===== src/rtl/counter_cmd_seq.sv =====
// Command sequencer for a 4-bit loadable up/down counter: expands LOAD/UP/DOWN/HOLD
// commands into per-cycle load/data/updown controls while tracking a shadow of the count.
module counter_cmd_seq #(
  parameter int W     = 4,
  parameter int LEN_W = 8
) (
  input  logic             clk,
  input  logic             rst,
  input  logic             cmd_valid,
  output logic             cmd_ready,
  input  logic [1:0]       cmd_op,
  input  logic [W-1:0]     cmd_data,
  input  logic [LEN_W-1:0] cmd_len,
  output logic             load,
  output logic [W-1:0]     data,
  output logic             updown,
  output logic             busy,
  output logic             done,
  output logic [W-1:0]     shadow
);

  typedef enum logic {S_IDLE, S_RUN} state_t;

  localparam logic [1:0]       OP_LOAD = 2'b00;
  localparam logic [1:0]       OP_UP   = 2'b01;
  localparam logic [1:0]       OP_DOWN = 2'b10;
  localparam logic [1:0]       OP_HOLD = 2'b11;
  localparam logic [LEN_W-1:0] REM_ONE = LEN_W'(1);
  localparam logic [W-1:0]     ONE_W   = W'(1);

  state_t           state_q, state_d;
  logic [1:0]       op_q, op_d;
  logic [W-1:0]     ld_val_q, ld_val_d;
  logic [LEN_W-1:0] rem_q, rem_d;
  logic [W-1:0]     shadow_q, shadow_d;
  logic             done_q, done_d;

  always_ff @(posedge clk) begin
    if (rst) begin
      state_q  <= S_IDLE;
      op_q     <= OP_HOLD;
      ld_val_q <= '0;
      rem_q    <= '0;
      shadow_q <= '0;
      done_q   <= 1'b0;
    end else begin
      state_q  <= state_d;
      op_q     <= op_d;
      ld_val_q <= ld_val_d;
      rem_q    <= rem_d;
      shadow_q <= shadow_d;
      done_q   <= done_d;
    end
  end

  // Counter controls come from registers only; in IDLE the counter is pinned to shadow.
  always_comb begin
    load      = 1'b1;
    data      = shadow_q;
    updown    = 1'b0;
    cmd_ready = 1'b0;
    busy      = 1'b0;
    if (state_q == S_IDLE) begin
      cmd_ready = 1'b1;
    end else begin
      busy = 1'b1;
      case (op_q)
        OP_LOAD: data = ld_val_q;
        OP_UP: begin
          load   = 1'b0;
          updown = 1'b1;
        end
        OP_DOWN: load = 1'b0;
        default: ;
      endcase
    end
  end

  always_comb begin
    state_d  = state_q;
    op_d     = op_q;
    ld_val_d = ld_val_q;
    rem_d    = rem_q;
    shadow_d = shadow_q;
    done_d   = 1'b0;
    if (state_q == S_IDLE) begin
      if (cmd_valid) begin
        state_d  = S_RUN;
        ld_val_d = cmd_data;
        op_d     = cmd_op;
        if (cmd_op == OP_LOAD || cmd_len == '0) begin
          rem_d = REM_ONE;
        end else begin
          rem_d = cmd_len;
        end
        // A zero-length UP/DOWN degenerates to a single no-op cycle.
        if ((cmd_op == OP_UP || cmd_op == OP_DOWN) && cmd_len == '0) begin
          op_d = OP_HOLD;
        end
      end
    end else begin
      case (op_q)
        OP_LOAD: shadow_d = ld_val_q;
        OP_UP:   shadow_d = shadow_q + ONE_W;
        OP_DOWN: shadow_d = shadow_q - ONE_W;
        default: ;
      endcase
      rem_d = rem_q - REM_ONE;
      if (rem_q == REM_ONE) begin
        state_d = S_IDLE;
        done_d  = 1'b1;
      end
    end
  end

  assign done   = done_q;
  assign shadow = shadow_q;

endmodule

===== config.mk =====
export PLATFORM = asap7
export DESIGN_NAME = counter_cmd_seq
export DESIGN_NICKNAME = d
export VERILOG_FILES = /design/src/rtl/counter_cmd_seq.sv
export SDC_FILE = /design/constraint.sdc
export NUM_CORES = 1
export LEC_CHECK = 0
export BUFFER_PORTS_ARGS = -buffer_cell BUFx2_ASAP7_75t_R
export CAP_MARGIN = 20
export CORE_MARGIN = 1
export CORE_UTILIZATION = 25
export CORNER = TC
export CTS_CLUSTER_DIAMETER = 25
export CTS_CLUSTER_SIZE = 12
export DETAILED_ROUTE_END_ITERATION = 16
export SLEW_MARGIN = 20
export SYNTH_ARGS = -nofsm -noshare
export SYNTH_HDL_FRONTEND = slang
export SYNTH_SLANG_ARGS = --single-unit

===== constraint.sdc =====
# times in ps, capacitances in fF
create_clock -name clk -period 260 [get_ports clk]
set_input_delay 13 -clock clk [delete_from_list [all_inputs] [get_ports clk]]
set_output_delay 13 -clock clk [all_outputs]
set_load 0.5 [all_outputs]

; Word-level counts from Yosys, hierarchy flattened
; Index checks and enable logic that the tools add are counted.
[totals]
ff_bits = 20
inputBits = 17
output_inout_bits = 13
wordCells = 44
[classes]
addsub = 3
eq_ne = 5
mux = 17
bitwise = 1
reduce_logical = 12
[op_table]
columns = cell, n
row1 = two-way mux 8 bit, 3
row2 = one-hot mux 4 bit (3 select lines), 1
row3 = two-way mux 1 bit, 10
row4 = == test 8 x 1 -> 1 bit (second input constant), 1
row5 = logical NOT 8 bit, 1
row6 = two-way mux 4 bit, 2
row7 = subtractor 8 x 1 -> 8 bit (second input constant), 1
row8 = adder 4 x 1 -> 4 bit (second input constant), 1
row9 = == test 2 x 1 -> 1 bit (second input constant), 2
row10 = == test 2 bit (second input constant), 2
row11 = logical NOT 2 bit, 2
row12 = AND reduction 2 bit, 2
row13 = OR reduction 2 bit, 2
row14 = subtractor 4 x 1 -> 4 bit (second input constant), 1
row15 = nonzero test 3 bit, 1
row16 = logical OR 1 bit, 2
row17 = two-way mux 2 bit, 1
row18 = nonzero test 2 bit, 1
row19 = logical AND 1 bit, 1
row20 = NOT 1 bit, 1

; Logic depth before layout (Yosys ltp)
[depth]
word_depth = 5
mapped_depth = 8
ltp_nobuf = 8

; Least setup slack after synthesis
; Ideal clock, no wire load.
[synth_path]
path_type = reg-to-reg
from = register op_q[0]
to = register shadow_q[1], in the netlist shadow[1]
setup_ps = 18.2
arrival_ps = 233.2
required_ps = 241.8
path_slack_ps = 8.6
path_stages_with_launch = 8
synth_period_minus_slack_ps = 251.4
cell_sequence = DFFHQNx1 BUFx3 AND2x2 FAx1 AO21x1 AO22x1 AO221x1 INVx1
[synth_via]
elab_chain_len = 3
word_cells_on_any_way = 6
[synth_lines]
columns = element, line_no
row1 = from (decl), 32  ; logic [1:0] op_q, op_d;
row2 = from (signal assigned), 48  ; op_q <= op_d;
row3 = == test 2 bit (tied with other cells), 102  ; case (op_q)
row4 = nonzero test 3 bit (no source line), n/a
row5 = AND reduction 2 bit (no source line), n/a
row6 = to (signal assigned), 51  ; shadow_q <= shadow_d;
row7 = to (decl), 35  ; logic [W-1:0] shadow_q, shadow_d;
; Parallel ways exist; a longest one is shown, timed or not.
; A chain may end at the register's enable or synchronous reset.

; Worst setup path after layout
[layout_path]
from = register op_q[1]
to = output port data[1]
[layout_via]
elab_chain_len = 3
[layout_lines]
columns = element, line_no
row1 = logical NOT 2 bit, 67  ; case (op_q)
row2 = two-way mux 4 bit, 67
row3 = two-way mux 4 bit, 63  ; if (state_q == S_IDLE) begin
row4 = to (decl), 15  ; output logic [W-1:0] data,
; Every way passes these cells.

==> impl_metrics.py <==
metrics = {
    "sta": {
        "finalCritPeriodShare_pct": 95.35,
        "hold_viol": 0,
        "finalClockSkew_ps": 2.800,
        "rsz0062_at_grt": "no",
        "relSlewSlack_pct": 73.83,
        "worst_slack_ps": 12.08,
        "setup_tns_ps": 0,
        "fmax_mhz": 4034,
        "setup_viol": 0,
        "final_max_slew_viol_count": 0,
        "hold_slack_ps": 1.376,
        "final.min_clock_period_ps": 247.9,
        "tightestPinTransition_ps": 83.75,
    },
    "critical_path": {
        "cp-start-kind": "register",
        "slowest_stage": "DFFHQNx1",
        "r2r-start": "op_q[1]$_SDFFE_PP1P_",
        "crit_buf_inv": 2,
        "crit_chain": "BUFx3, AND3x4, NAND2x1, OA21x2, BUFx2",
        "rr_endpoint": "shadow[1]$_SDFFE_PP0P_",
        "required_ps": 247,
        "cp_top_family": "flip-flops",
        "r2r_setup_slack_ps": 18,
        "crit_type": "register to primary output",
        "reg2reg_depth": 7,
        "arrival_ps": 235,
        "slowest_delay_ps": 62,
        "critPathCaptureType": "primary output",
        "worstPathMaxFanout": 10,
    },
    "logic_synthesis": {
        "synth_fp_nets": 179,
        "ys.flop_type": "DFFHQNx1",
        "synth.most_common_cell": "DFFHQNx1",
        "synth-seq-cells": 20,
        "ys_seq_area_share_pct": 29.65,
        "ys_types": 37,
        "yosysTopAreaCellShare_pct": 29.65,
        "async_flop_share_pct": 0,
        "syn_area_um2": 19.67,
        "ys_top_cells_by_area": "DFFHQNx1 30%, NAND2x1 8.0%, AND3x1 5.3%",
        "synth_commonest_cells": "20 x DFFHQNx1, 18 x NAND2x1, 14 x INVx1",
        "yosysWarnings": 1,
        "avgSynthCellArea_um2": 0.1222,
        "yosys.area.top_type": "DFFHQNx1",
        "postSynthCellCount": 161,
    },
    "placed_design": {
        "port_buffers": 29,
        "place_congestion": 0.5543,
        "place_ws_ps": 14.84,
        "dpl.hpwl_um": 319.2,
        "place_area_um2": 23.71,
    },
    "final_layout": {
        "fillCellCount": 383,
        "multiInputGateArea_um2": 12.15,
        "fin_nets": 223,
        "synthToLayoutAreaGrowth_pct": 26.10,
        "antenna_cells": 0,
        "seq_area_um2": 5.847,
        "drive_above_1_share_pct": 46.80,
        "final_cell_area_um2": 24.80,
    },
    "clock_network": {
        "cts_tree": "built",
        "clk_path_buf_depth": 2,
        "cts_inserted_buffers": 3,
        "path_clk_slew_ps": 35,
        "cts_num_sinks": 20,
        "clk_latency_ps": 46,
        "cts_max_level": 1,
        "cts_root_buf": "BUFx2",
    },
    "detailed_routing": {
        "firstDrtPassIters": 2,
        "drc": 0,
        "drtIter0Drc": 45,
        "via_per_inst": 5.906,
        "wl_per_cell_um": 1.554,
        "via_count": 1577,
        "routed_wl_um": 415,
        "ant_nets": 0,
        "drt-m2-wl_um": 171,
        "wl_m4_um": 24,
        "wl_m3_um": 190,
    },
    "die": {
        "boundaryPins": 30,
        "die_x_um": 10.87,
        "dieHeight_um": 10.87,
        "dieArea_um2": 118.1,
        "rows": 32,
        "initial_utilization_pct": 25.86,
        "core-area_um2": 76.05,
    },
    "global_routing": {
        "use_m4_pct": 0.6352,
        "use_m2_pct": 9.716,
        "gr-max-usage-layer": "M2",
        "grt_pass1_wl_um": 665,
        "overflow": 0,
        "grt_use_m3_pct": 8.102,
        "grt_pass1_vias": 1477,
        "grt_usage_pct": 4.233,
        "grt_max_degree": 15,
    },
    "worst_hold_path": {
        "min_path_cells": 4,
        "holdPathEnd": "rem_q[4]$_SDFFE_PP0P_",
        "hp-class": "input pin to register",
        "min-delay-start": "cmd_len[4]",
    },
    "pwr": {
        "power_uw": 236.4,
        "swShare_pct": 32.18,
        "p_sw_uw": 76.09,
        "p_per_area_nw_per_um2": 9533,
        "internal_power_uw": 160.3,
        "irDropWorstVdd_mv": 1.662,
        "clkPwrFrac_pct": 16.9,
        "combPwrFrac_pct": 36.7,
        "power_frac_seq_pct": 46.4,
        "p_leak_uw": 0.02071,
    },
    "job": {
        "maxCapViolCount": 0,
    },
    "status": {
        "outcome": "finished, final reports clean",
    },
}
[layout by cell type, fill, tap and decap left out, drive strengths merged, types with 3 or more instances in the layout]
cell    synthesis  layout
AND2            8       8
AND3           14      14
AO21            9       9
AO221           3       3
AOI211          4       4
BUF            11      53
DFFHQN         20      20
INV            19      19
NAND2          18      18
NOR2            8       8
OA21            6       6
OA211           9       9
OAI21           3       3
OR3             7       7
XOR2            3       3
[cell type report]
cell class / instances / area share, %
tap: 64 / 7.525
inverter: 19 / 3.645
sequential: 20 / 23.57
multi-input combinational: 111 / 48.97
clock buffer: 3 / 0.8818
timing repair buffer: 50 / 15.40
[power by group through the flow]
stage          registers [uW]  logic [uW]  clock network (uW)
2_1_floorplan             113        65.9                   0
3_3_place_gp              114        82.7                   0
3_5_place_dp              114        82.8                   0
4_1_cts                   110        86.2                40.6
5_1_grt                   110        91.1                43.1
6_report                  110        86.8                39.8
[stage by stage]
stage                     utilization [%]  instances
after floorplan                         -        161
after global placement              31.17        254
after detailed placement            31.17        254
after CTS                           32.29        265
after global routing                32.61        267
final                               32.61        267
[how the worst max path moves through the flow]
stage | end | depth (start not counted) | slack [ps] | start
floorplan | shadow[1]$_SDFFE_PP0P_ | 7 | 9 | op_q[0]$_SDFFE_PP1P_
global placement | shadow[1]$_SDFFE_PP0P_ | 7 | 21 | op_q[1]$_SDFFE_PP1P_
detailed placement | shadow[1]$_SDFFE_PP0P_ | 7 | 15 | op_q[1]$_SDFFE_PP1P_
CTS | data[1] | 5 | 4 | op_q[1]$_SDFFE_PP1P_
global route | data[1] | 5 | 4 | op_q[1]$_SDFFE_PP1P_
finish | data[1] | 5 | 12 | op_q[1]$_SDFFE_PP1P_
[routing by layer]
metal  up-vias  part of all wire [%]
M1         643                     -
M2         833                    41
M5           0                   6.7
M4          23                   5.8
M7           -                     0
M6           0                     0
M3          78                    46
[worst min-delay path, cell delays in order]
cell     delay, ps
BUFx2           16
INVx1            7
OA222x2         21
NOR2x1           9
[cells by family after synthesis]
kind of cell / Yosys count / synth area share [%]
simple gates: 62 / 29.21
compound gates: 43 / 26.76
buf+inv: 30 / 9.192
flops: 20 / 29.65
xor+xnor: 5 / 4.151
fa+ha+maj: 1 / 1.038
[state kept, by name, indices dropped and copies added, names as in the netlist]
| name | cells |
|---|---|
| rem_q | 8 |
| ld_val_q | 4 |
| shadow | 4 |
| op_q | 2 |
| done | 1 |
| state_q | 1 |
[timing repair]
action                                  4_1_cts  5_1_grt
gates resized for setup                       2        1
hold buffers                                  7        2
pin swaps                                     0        0
endpoints found under the hold margin        11        2
setup buffers                                 1        0
endpoints found under the setup margin        4        4
No activity file was read; power rests on OpenSTA's default activity.
